===== src/rtl/mem_pkg.sv =====
// Shared data-memory definitions: access-size encodings and the store-buffer entry layout.
package mem_pkg;

    localparam logic [1:0] LS_BYTE = 2'd0;
    localparam logic [1:0] LS_HALF = 2'd1;
    localparam logic [1:0] LS_WORD = 2'd2;

    typedef struct packed {
        logic [31:0] addr;
        logic [31:0] data;
        logic [1:0]  lsc;
    } sb_entry_t;

endpackage


===== src/rtl/store_buffer_fifo.sv =====
// Circular store queue: entry storage, head/tail pointers, occupancy count,
// and a per-entry valid/word-address view for load conflict matching.
module store_buffer_fifo
    import mem_pkg::*;
#(
    parameter int DEPTH = 4,
    localparam int PTR_W = $clog2(DEPTH),
    localparam int CNT_W = PTR_W + 1
) (
    input  logic                        clock,
    input  logic                        reset_n,
    input  logic                        push,
    input  sb_entry_t                   push_entry,
    input  logic                        pop,
    output sb_entry_t                   head_entry,
    output logic [CNT_W-1:0]            count,
    output logic [DEPTH-1:0]            ent_valid,
    output logic [DEPTH-1:0][29:0]      ent_word
);

    sb_entry_t          mem_q [DEPTH];
    sb_entry_t          mem_d [DEPTH];
    logic [PTR_W-1:0]   head_q, head_d;
    logic [PTR_W-1:0]   tail_q, tail_d;
    logic [CNT_W-1:0]   count_q, count_d;

    always_comb begin
        mem_d   = mem_q;
        head_d  = head_q;
        tail_d  = tail_q;
        count_d = count_q;
        if (push) begin
            mem_d[tail_q] = push_entry;
            tail_d        = tail_q + 1'b1;
        end
        if (pop) begin
            head_d = head_q + 1'b1;
        end
        case ({push, pop})
            2'b10:   count_d = count_q + 1'b1;
            2'b01:   count_d = count_q - 1'b1;
            default: count_d = count_q;
        endcase
    end

    always_ff @(posedge clock or negedge reset_n) begin
        if (!reset_n) begin
            head_q  <= '0;
            tail_q  <= '0;
            count_q <= '0;
        end else begin
            head_q  <= head_d;
            tail_q  <= tail_d;
            count_q <= count_d;
        end
    end

    // Entry payloads are don't-care while invalid, so they carry no reset.
    always_ff @(posedge clock) begin
        mem_q <= mem_d;
    end

    always_comb begin
        ent_valid = '0;
        ent_word  = '0;
        for (int i = 0; i < DEPTH; i++) begin
            ent_valid[i] = {1'b0, PTR_W'(i) - head_q} < count_q;
            ent_word[i]  = mem_q[i].addr[31:2];
        end
    end

    assign head_entry = mem_q[head_q];
    assign count      = count_q;

endmodule


===== src/rtl/store_buffer.sv =====
// Write buffer between the MEM stage and the data memory port: loads get the
// port first unless they hit a queued store's word or the buffer is full.
module store_buffer
    import mem_pkg::*;
#(
    parameter int DEPTH = 4
) (
    input  logic        clock,
    input  logic        reset_n,
    input  logic        st_valid,
    output logic        st_ready,
    input  logic [31:0] st_address,
    input  logic [31:0] st_data,
    input  logic [1:0]  st_lscontrol,
    input  logic        ld_req,
    input  logic [31:0] ld_address,
    input  logic [1:0]  ld_lscontrol,
    output logic        ld_stall,
    output logic        empty,
    output logic        memread,
    output logic        memwrite,
    output logic [31:0] address_data,
    output logic [31:0] writedata,
    output logic [1:0]  lscontrol
);

    localparam int PTR_W = $clog2(DEPTH);

    sb_entry_t              head_entry;
    sb_entry_t              push_entry;
    logic [PTR_W:0]         count;
    logic [DEPTH-1:0]       ent_valid;
    logic [DEPTH-1:0][29:0] ent_word;
    logic                   full;
    logic                   push;
    logic                   pop;
    logic                   hit;
    logic                   conflict;

    assign full       = (count == (PTR_W + 1)'(DEPTH));
    assign st_ready   = !full;
    assign empty      = (count == '0);
    assign push       = st_valid && st_ready;
    assign push_entry = '{addr: st_address, data: st_data, lsc: st_lscontrol};

    store_buffer_fifo #(.DEPTH(DEPTH)) u_fifo (
        .clock      (clock),
        .reset_n    (reset_n),
        .push       (push),
        .push_entry (push_entry),
        .pop        (pop),
        .head_entry (head_entry),
        .count      (count),
        .ent_valid  (ent_valid),
        .ent_word   (ent_word)
    );

    // Word-granular match; the store pushed this cycle is not yet in ent_valid.
    always_comb begin
        hit = 1'b0;
        for (int i = 0; i < DEPTH; i++) begin
            if (ent_valid[i] && (ent_word[i] == ld_address[31:2])) begin
                hit = 1'b1;
            end
        end
        conflict = ld_req && hit;
    end

    always_comb begin
        memread      = 1'b0;
        memwrite     = 1'b0;
        address_data = '0;
        writedata    = '0;
        lscontrol    = LS_WORD;
        ld_stall     = ld_req;
        pop          = 1'b0;
        if (full || !(ld_req && !conflict && !st_valid)) begin
            if (count != '0) begin
                memwrite     = 1'b1;
                address_data = head_entry.addr;
                writedata    = head_entry.data;
                lscontrol    = head_entry.lsc;
                pop          = 1'b1;
            end
        end else begin
            memread      = 1'b1;
            address_data = ld_address;
            lscontrol    = ld_lscontrol;
            ld_stall     = 1'b0;
        end
    end

endmodule

===== config.mk =====
export PLATFORM = ihp-sg13g2
export DESIGN_NAME = store_buffer
export DESIGN_NICKNAME = d
export VERILOG_FILES = /design/src/rtl/mem_pkg.sv /design/src/rtl/store_buffer_fifo.sv /design/src/rtl/store_buffer.sv
export SDC_FILE = /design/constraint.sdc
export NUM_CORES = 1
export LEC_CHECK = 0
export BUFFER_PORTS_ARGS = -buffer_cell sg13g2_buf_2
export CAP_MARGIN = 20
export CORE_UTILIZATION = 27
export CTS_CLUSTER_DIAMETER = 60
export DETAILED_ROUTE_END_ITERATION = 7
export PLACE_DENSITY = 0.47
export SETUP_SLACK_MARGIN = 0.15
export SLEW_MARGIN = 15
export SYNTH_ARGS = -nofsm -noshare
export SYNTH_HDL_FRONTEND = slang
export SYNTH_HIERARCHICAL = 1
export SYNTH_SLANG_ARGS = --single-unit

===== constraint.sdc =====
create_clock -name clock -period 2.85 [get_ports clock]
set_clock_uncertainty 0.15 [all_clocks]
set_input_delay 0.57 -clock clock [delete_from_list [all_inputs] [get_ports clock]]
set_output_delay 0.57 -clock clock [all_outputs]
set_load 0.01 [all_outputs]

==> results of run 1 <==
==> cell families after synthesis <==
kind of cell	Yosys count	synth area share (%)
multiplexers	365	28.9
AO/OA/AOI/OAI	12	0.454
buffers and inverters	252	10.4
XOR/XNOR	127	6.70
flip-flops	271	48.2
AND/OR/NAND/NOR	129	5.33
other	1	0.0264
==> worst max-delay path: stages <==
cell and delay (ns):
buf_16 0.06, xnor2_1 0.20, nand4_1 0.32, nor4_2 0.18, a21oi_1 0.10, nand3_1 0.12, buf_8 0.14, buf_16 0.09
mux2_1 0.18, buf_2 0.10
==> power groups by stage <==
stage / clock network (uW) / registers (uW) / logic (uW)
floorplan: 0 / 8310 / 5450
global placement: 0 / 8760 / 6800
detailed placement: 0 / 8780 / 6800
CTS: 4850 / 8740 / 6950
global route: 5000 / 8900 / 7510
finish: 4780 / 8710 / 6890
==> cell type report <==
| class | count | area [sq um] | area share [%] |
|---|---|---|---|
| Sequential cell | 271 | 13300 | 40.2 |
| Multi-Input combinational cell | 633 | 11500 | 34.7 |
| Timing Repair Buffer | 283 | 3030 | 9.17 |
| Clock buffer | 67 | 2950 | 8.94 |
| Tie cell | 264 | 1920 | 5.80 |
| Inverter | 37 | 230 | 0.698 |
| Clock inverter | 22 | 156 | 0.472 |
==> metrics by stage <==
| stage | total power, uW | std cells | worst slack (ns) | util, % |
|---|---|---|---|---|
| global route | 21400 | 1577 | -0.0490 | 32.6 |
| global placement | 15600 | 1483 | -0.0998 | 29.0 |
| floorplan | 13800 | 1420 | 0.544 | - |
| finish | 20400 | 1577 | 0.0604 | 32.6 |
| detailed placement | 15600 | 1483 | -0.0986 | 29.0 |
| CTS | 20500 | 1575 | 0.0413 | 32.5 |
==> path summary, 6_finish.rpt <==
path | to | cells past startpoint | startpoint
max | address_data[22] | 10 | ld_address[21]
min | u_fifo/mem_q[146]$_DFFE_PP_ | 1 | u_fifo/mem_q[146]$_DFFE_PP_
max reg2reg | u_fifo/count[1]$_DFFE_PN0P_ | 15 | u_fifo/ent_word[49]$_DFFE_PP_
min reg2reg | u_fifo/mem_q[146]$_DFFE_PP_ | 1 | u_fifo/mem_q[146]$_DFFE_PP_
max in group asynchronous | u_fifo/count[1]$_DFFE_PN0P_ | 1 | reset_n
min in group asynchronous | u_fifo/count[0]$_DFFE_PN0P_ | 1 | reset_n
==> state kept, by name, summed over array words and instances (netlist names) <==
register / count
u_fifo/count: 3
u_fifo/head_q: 2
u_fifo/mem_q: 144
u_fifo/tail_q: 2
u_fifo/ent_word: 120
==> placed cells by master, fill, tap and decap left out, types with 36 or more instances in the layout <==
cell        n
mux2_1    299
xnor2_1   113
buf_1      68
mux4_1     66
buf_2     190
tiehi     264
dfrbpq_1  267
buf_16     74
nor2b_1    36
inv_1      48
==> layer usage <==
metal / share of wire, % / up-vias
Metal3: 50 / 35
Metal4: 0.71 / 2
Metal2: 49 / 3986
Metal1: - / 4773
Metal5: 0.036 / -
==> cells in the mapped netlist (3+ instances only) <==
library cell and count:
nor3_2 29, and2_1 3, nor2b_1 36, nor3_1 5, mux4_1 66, a22oi_1 4, o21ai_1 4, nand4_1 27
buf_2 18, xor2_1 14, dfrbpq_1 271, nor2_1 5, inv_1 36, mux2_1 299, nor4_1 8, buf_1 134
nand3_1 5, xnor2_1 113, buf_16 6, buf_8 43, buf_4 14
==> timing repair <==
item	in CTS	in global routing
resized for setup	41	19
setup endpoints to repair	69	69
hold endpoints to repair	0	0
pin swaps	14	30
setup buffers	3	2
==> qor.yml, run 1 <==
status: "complete, no violations"
tap_cells: 0
cts_buffers: 54
die_x_um: 354
wl_metal3_um: 29800
layout-drive-gt1-share_pct: 21.6
synth.cell_area_sq_mm: 0.0275
clkLatencyLatePin_ns: 0.28
rows: 84
yosys.area.top_type: "dfrbpq_1"
post-route-period-util_pct: 97.9
period_needed_ns: 2.79
first_pass_iters: 6
p_leak_uw: 4.51
ys_warn_count: 4
maxSlewViolCount: 0
clockRootBuffer: "buf_16"
fin_area_sq_mm: 0.0330
cp.required_ns: 2.13
switching_share_pct: 25.3
whs_ns: 0.163
p_int_uw: 15200
synth_top_area_share_pct: 48.2
crit_path_max_fanout: 4
grt_setup_unrepaired: "true"
wl_um: 59100
grt_pass1_vias: 10200
drt-wirelength-per-cell_um: 37.5
worst_pin_slew_ns: 0.501
grtUsagemetal3_pct: 11.1
antenna_found_initial: 0
hp-class: "reg -> reg"
grt_pass1_wl_um: 84700
wl_metal4_um: 417
setup_tns_ns: 0
vias: 8796
relSlewSlack_pct: 80.0
use_metal4_pct: 0.105
p_sw_uw: 5160
cts_num_sinks: 271
p_clk_share_pct: 23.5
synth.area.top_cells: "dfrbpq_1 48%, mux2_1 20%, mux4_1 9.1%"
fin_nets: 1648
combPwrFrac_pct: 33.8
fill_cells: 6410
drv_fanout: 0
place_area_sq_mm: 0.0293
track_usage_pct: 6.13
yosysUniqueCellTypes: 33
synth_cells: 1157
gr-total-overflow: 0
port-buffer-count: 174
core_area_sq_mm: 0.101
p_per_area_mw_per_mm2: 617
drv_cap: 0
holdBufCountCts: 0
final_hold_viol_count: 0
syn_to_final_growth_pct: 20.0
r2r_slack_ns: 0.37
clockBufferDepth: 3
ys_seq_area_share_pct: 48.2
postRouteAntennaNets: 0
initial_core_util_pct: 27.2
path_clk_slew_ns: 0.02
cts_max_level: 3
io_pins: 175
gr-max-usage-layer: "Metal2"
gp_congestion: 0.531
worst_setup_path_start_kind: "input port"
cts_tree: "built"
insertedDiodeCount: 0
drtIter0Drc: 272
hpwl_um: 46700
drc: 0
ys_ff_latch: 271
setup_violations: 0
end_kind: "output pin"
grt_use_metal2_pct: 13.5
synth_flop_cell: "dfrbpq_1"
fmax_mhz: 358
vias_per_cell: 5.58
max-vdd-ir-drop_v: 0.00717
grt_max_degree: 9
seqPwrFrac_pct: 42.8
arrival_ns: 2.07
dieHeight_um: 354
post_synth.cell_area_avg_sq_um: 23.8
wl_metal2_um: 28900
die-area_sq_mm: 0.125
crit_type: "in -> out"
No activity file was read; power rests on OpenSTA's default activity.
==> run 2, diff against run 1 <==
--- a/config.mk
+++ b/config.mk
@@ -6,7 +6,6 @@
 export NUM_CORES = 1
 export LEC_CHECK = 0
 export BUFFER_PORTS_ARGS = -buffer_cell sg13g2_buf_2
-export CAP_MARGIN = 20
 export CORE_UTILIZATION = 27
 export CTS_CLUSTER_DIAMETER = 60
 export DETAILED_ROUTE_END_ITERATION = 7
==> constraint.sdc (replaced) <==
create_clock -name clock -period 3.5 [get_ports clock]
set_clock_uncertainty 0.15 [all_clocks]
set_input_delay 0.7 -clock clock [delete_from_list [all_inputs] [get_ports clock]]
set_output_delay 0.7 -clock clock [all_outputs]
set_load 0.01 [all_outputs]
==> qor.yml, run 2 (synthesis results as in run 1) <==
p_leak_uw: 4.53  # +0.56%
postRouteAntennaNets: 0  # unchanged
cts_buffers: 55  # +1.9%
final_util_pct: 31.9  # -0.78 points
grt_setup_unrepaired: "false"
syn_to_final_growth_pct: 17.2
p_per_area_mw_per_mm2: 511  # -17%
relSlewSlack_pct: 81.8  # +1.8 points
cts_resized: 0  # -100%
holdBufCountCts: 0  # unchanged
insertedDiodeCount: 0  # unchanged
crit_type: "in -> out"
grt_max_degree: 9  # unchanged
cp.required_ns: 2.65  # +0.52 ns
die_x_um: 354  # unchanged
end_kind: "output pin"
cts_max_level: 3  # unchanged
crit_path_max_fanout: 8  # +4
final_cell_mix: "299 x mux2_1, 271 x dfrbpq_1, 264 x tiehi"
dieHeight_um: 354  # unchanged
wl_um: 58100  # -1.8%
worstReg2RegStart: "u_fifo/head_q[1]$_DFFE_PN0P_"
max-vdd-ir-drop_v: 0.00673  # -6.1%
fmax_mhz: 314
fin_area_sq_mm: 0.0322  # -2.4%
cts_tree: "built"
drv_fanout: 0  # unchanged
finalNonFillerCells: 1558  # -1.2%
grt_pass1_wl_um: 84200  # -0.57%
rows: 84  # unchanged
grt_pass1_vias: 10300  # +0.63%
drtIter0Drc: 317  # +17%
clockBufferDepth: 3  # unchanged
clockRootBuffer: "buf_16"
wl_metal4_um: 365  # -12%
arrival_ns: 2.34  # +0.27 ns
initial_core_util_pct: 27.2  # unchanged
vias_per_cell: 5.72  # +2.5%
post-route-period-util_pct: 91.1
cts_num_sinks: 271  # unchanged
drt-wirelength-per-cell_um: 37.3  # -0.56%
layout-drive-gt1-share_pct: 18.7  # -2.9 points
die-area_sq_mm: 0.125  # unchanged
drv_cap: 0  # unchanged
dpl.cell_count: 1471  # -0.81%
place_area_sq_mm: 0.0291  # -0.90%
port-buffer-count: 174  # unchanged
tap_cells: 0  # unchanged
setup_tns_ns: 0  # unchanged
fin_nets: 1632  # -0.97%
vias: 8906  # +1.3%
track_usage_pct: 6.07  # -0.061 points
crit_path_start: "ld_address[21]"
drc: 0  # unchanged
setup_violations: 0  # unchanged
period_needed_ns: 3.19
hp-class: "reg -> reg"
final_common_cell: "mux2_1"
antenna_found_initial: 0  # unchanged
min-delay-start: "u_fifo/mem_q[21]$_DFFE_PP_"
wl_metal2_um: 27900  # -3.4%
largest_reg_flops: 144  # unchanged
worst_setup_path_start_kind: "input port"
final_hold_viol_count: 0  # unchanged
core_area_sq_mm: 0.101  # unchanged
gr-total-overflow: 0  # unchanged
maxSlewViolCount: 0  # unchanged
gp_congestion: 0.533  # +0.23%
first_pass_iters: 4  # -2
fill_cells: 6468  # +0.90%
worst_pin_slew_ns: 0.457  # -0.0444 ns
clkLatencyLatePin_ns: 0.28  # about the same
post-cts-setup-buffer-count: 0  # -3
io_pins: 175  # unchanged
path_clk_slew_ns: 0.02  # about the same
status: "complete, no violations"
seq_area_sq_mm: 0.0133  # about the same
multi_input_area_sq_mm: 0.0114  # -0.66%
largest_register: "u_fifo/mem_q"
wl_metal3_um: 29800  # about the same
whs_ns: 0.164  # +0.000827 ns
hpwl_um: 46100  # -1.1%
## run 2: cell type report
class,instances,area share (%)
clock buffer,69,9.44
timing repair buffer,266,7.04
tie,264,5.94
inverter,37,0.715
multi-input combinational,633,35.3
sequential,271,41.2
clock inverter,18,0.366
## run 2: worst paths after layout
check | to | slack, ns | cells after the start
max reg2reg | u_fifo/count[1]$_DFFE_PN0P_ | 0.85 | 16
min in group asynchronous | u_fifo/tail_q[1]$_DFFE_PN0P_ | 0.52 | 1
max in group asynchronous | u_fifo/count[2]$_DFFE_PN0P_ | 2.65 | 1
max | address_data[8] | 0.31 | 10
min | u_fifo/mem_q[21]$_DFFE_PP_ | 0.16 | 1
min reg2reg | u_fifo/mem_q[21]$_DFFE_PP_ | 0.16 | 1
## run 2: stage by stage
stage | power (uW) | worst slack (ns)
finish | 16500 | 0.313
global route | 17300 | 0.155
CTS | 16700 | 0.244
detailed placement | 12600 | 0.253
global placement | 12600 | 0.285
floorplan | 11200 | 0.934
## run 2: power by group
part           internal, uW  switching [uW]
Combinational          3150            2240
Clock                  2800            1160
Sequential             6370             736
Total                 12300            4140
## run 2: critical path, cell delays in order
cell and delay [ns]:
buf_2 0.10, xnor2_1 0.23, nand4_1 0.24, nor4_1 0.19
a21oi_1 0.10, nand3_1 0.08, buf_2 0.16, buf_1 0.23
mux2_1 0.21, buf_2 0.09
## run 2: routing by layer
layer	GRT usage, %	up-vias	part of all wire [%]
Metal1	-	4745	-
Metal3	11.1	57	51
Metal5	0	-	0.021
Metal4	0	4	0.63
Metal2	13.2	4100	48
==> run 3, diff against run 2 <==
--- a/config.mk
+++ b/config.mk
@@ -6,9 +6,11 @@
 export NUM_CORES = 1
 export LEC_CHECK = 0
 export BUFFER_PORTS_ARGS = -buffer_cell sg13g2_buf_2
+export CAP_MARGIN = 10
 export CORE_UTILIZATION = 27
 export CTS_CLUSTER_DIAMETER = 60
 export DETAILED_ROUTE_END_ITERATION = 7
+export MAX_ROUTING_LAYER = Metal4
 export PLACE_DENSITY = 0.47
 export SETUP_SLACK_MARGIN = 0.15
 export SLEW_MARGIN = 15
==> qor.yml, run 3 (synthesis results as in run 1) <==
status: "complete, no violations"
rows: 84  # unchanged
cts_num_sinks: 271  # unchanged
die-area_sq_mm: 0.125  # unchanged
hpwl_um: 46100  # unchanged
cts_max_level: 3  # unchanged
first_pass_iters: 5  # +1
gp_congestion: 0.663  # +25%
wl_um: 58000  # about the same
io_pins: 175  # unchanged
dieHeight_um: 354  # unchanged
relSlewSlack_pct: 82.4  # +0.61 points
grt_setup_unrepaired: "false"
syn_to_final_growth_pct: 17.2  # unchanged
arrival_ns: 2.33  # about the same
grt_max_degree: 9  # unchanged
fmax_mhz: 314  # +0.20%
clkLatencyLatePin_ns: 0.28  # about the same
setup_violations: 0  # unchanged
wl_metal2_um: 27600  # -1.2%
power_uw: 16400  # -0.10%
holdBufCountCts: 0  # unchanged
port-buffer-count: 174  # unchanged
insertedDiodeCount: 0  # unchanged
setup_tns_ns: 0  # unchanged
max-vdd-ir-drop_v: 0.00672  # -0.19%
end_kind: "output pin"
fin_nets: 1632  # unchanged
tap_cells: 0  # unchanged
drv_cap: 0  # unchanged
cts_tree: "built"
gr-total-overflow: 0  # unchanged
largest_reg_flops: 144  # unchanged
track_usage_pct: 8.37  # +2.3 points
clockBufferDepth: 3  # unchanged
worst_pin_slew_ns: 0.441  # -0.0154 ns
postRouteAntennaNets: 0  # unchanged
core_area_sq_mm: 0.101  # unchanged
layout-drive-gt1-share_pct: 18.7  # unchanged
crit_type: "in -> out"
grt_pass1_wl_um: 84300  # +0.11%
maxSlewViolCount: 0  # unchanged
final_hold_viol_count: 0  # unchanged
hp-class: "reg -> reg"
wl_metal4_um: 615  # +68%
grt_pass1_vias: 10300  # +0.64%
initial_core_util_pct: 27.2  # unchanged
p_leak_uw: 4.53  # unchanged
period_needed_ns: 3.18  # -0.00651 ns
post-route-period-util_pct: 90.9  # -0.19 points
largest_register: "u_fifo/mem_q"
p_per_area_mw_per_mm2: 510  # -0.10%
path_clk_slew_ns: 0.02  # about the same
worst_setup_path_start_kind: "input port"
final_cell_mix: "299 x mux2_1, 271 x dfrbpq_1, 264 x tiehi"
clockRootBuffer: "buf_16"
die_x_um: 354  # unchanged
drtIter0Drc: 297  # -6.3%
drt-wirelength-per-cell_um: 37.2  # about the same
vias: 8907  # +0.011%
drc: 0  # unchanged
crit_path_max_fanout: 8  # unchanged
vias_per_cell: 5.72  # about the same
drv_fanout: 0  # unchanged
cts_buffers: 55  # unchanged
cp.required_ns: 2.65  # about the same
wl_metal3_um: 29800  # +0.18%
antenna_found_initial: 0  # unchanged
final_common_cell: "mux2_1"
-- run 3: worst paths after layout --
kind	startpoint	to	slack (ns)	depth (start not counted)
max reg2reg	u_fifo/head_q[1]$_DFFE_PN0P_	u_fifo/count[1]$_DFFE_PN0P_	0.86	16
min	u_fifo/mem_q[21]$_DFFE_PP_	u_fifo/mem_q[21]$_DFFE_PP_	0.16	1
min reg2reg	u_fifo/mem_q[21]$_DFFE_PP_	u_fifo/mem_q[21]$_DFFE_PP_	0.16	1
min in group asynchronous	reset_n	u_fifo/tail_q[0]$_DFFE_PN0P_	0.53	1
max	ld_address[18]	address_data[7]	0.32	10
max in group asynchronous	reset_n	u_fifo/count[2]$_DFFE_PN0P_	2.64	1
-- run 3: metrics by stage --
stage	area [sq um]	util [%]	std cells	setup slack (ns)	hold WS [ns]
after CTS	32200	31.8	1558	0.244	0.167
after detailed placement	29100	28.7	1471	0.253	0.157
after global routing	32200	31.9	1558	0.155	0.173
after floorplan	29400	-	1420	0.934	0.139
after global placement	29100	28.7	1471	0.285	0.155
final	32200	31.9	1558	0.319	0.164
-- run 3: routing by layer --
layer   vias up  global-route usage [%]  part of all wire, %
Metal5        -                       -                    0
Metal4        0                  0.0539                  1.1
Metal3       36                    11.1                   51
Metal2     4127                    13.2                   48
Metal1     4744                       -                    -
-- run 3: area by class of cell --
cell class,count,area [sq um]
repair buffers,266,2270
inverters,37,230
clock inverters,18,118
clock buffers,69,3040
flip-flops and latches,271,13300
multi-input cells,633,11400
fillers,6468,69000
tie cells,264,1920
-- run 3: critical path: stages --
cell     delay, ns
buf_2         0.11
xnor2_1       0.12
nand4_1       0.21
nor4_1        0.27
a22oi_1       0.13
nand3_1       0.09
buf_2         0.16
buf_1         0.23
mux2_1        0.21
buf_2         0.09
-- run 3: power breakdown --
part	switching, uW	internal [uW]
clock	1160	2800
combinational	2220	3150
sequential	739	6370
total	4120	12300
-- run 3: timing repair --
item / in CTS / in global routing
setup buffers: 0 / 0
endpoints found under the setup margin: 0 / 24
resized for setup: 0 / 2
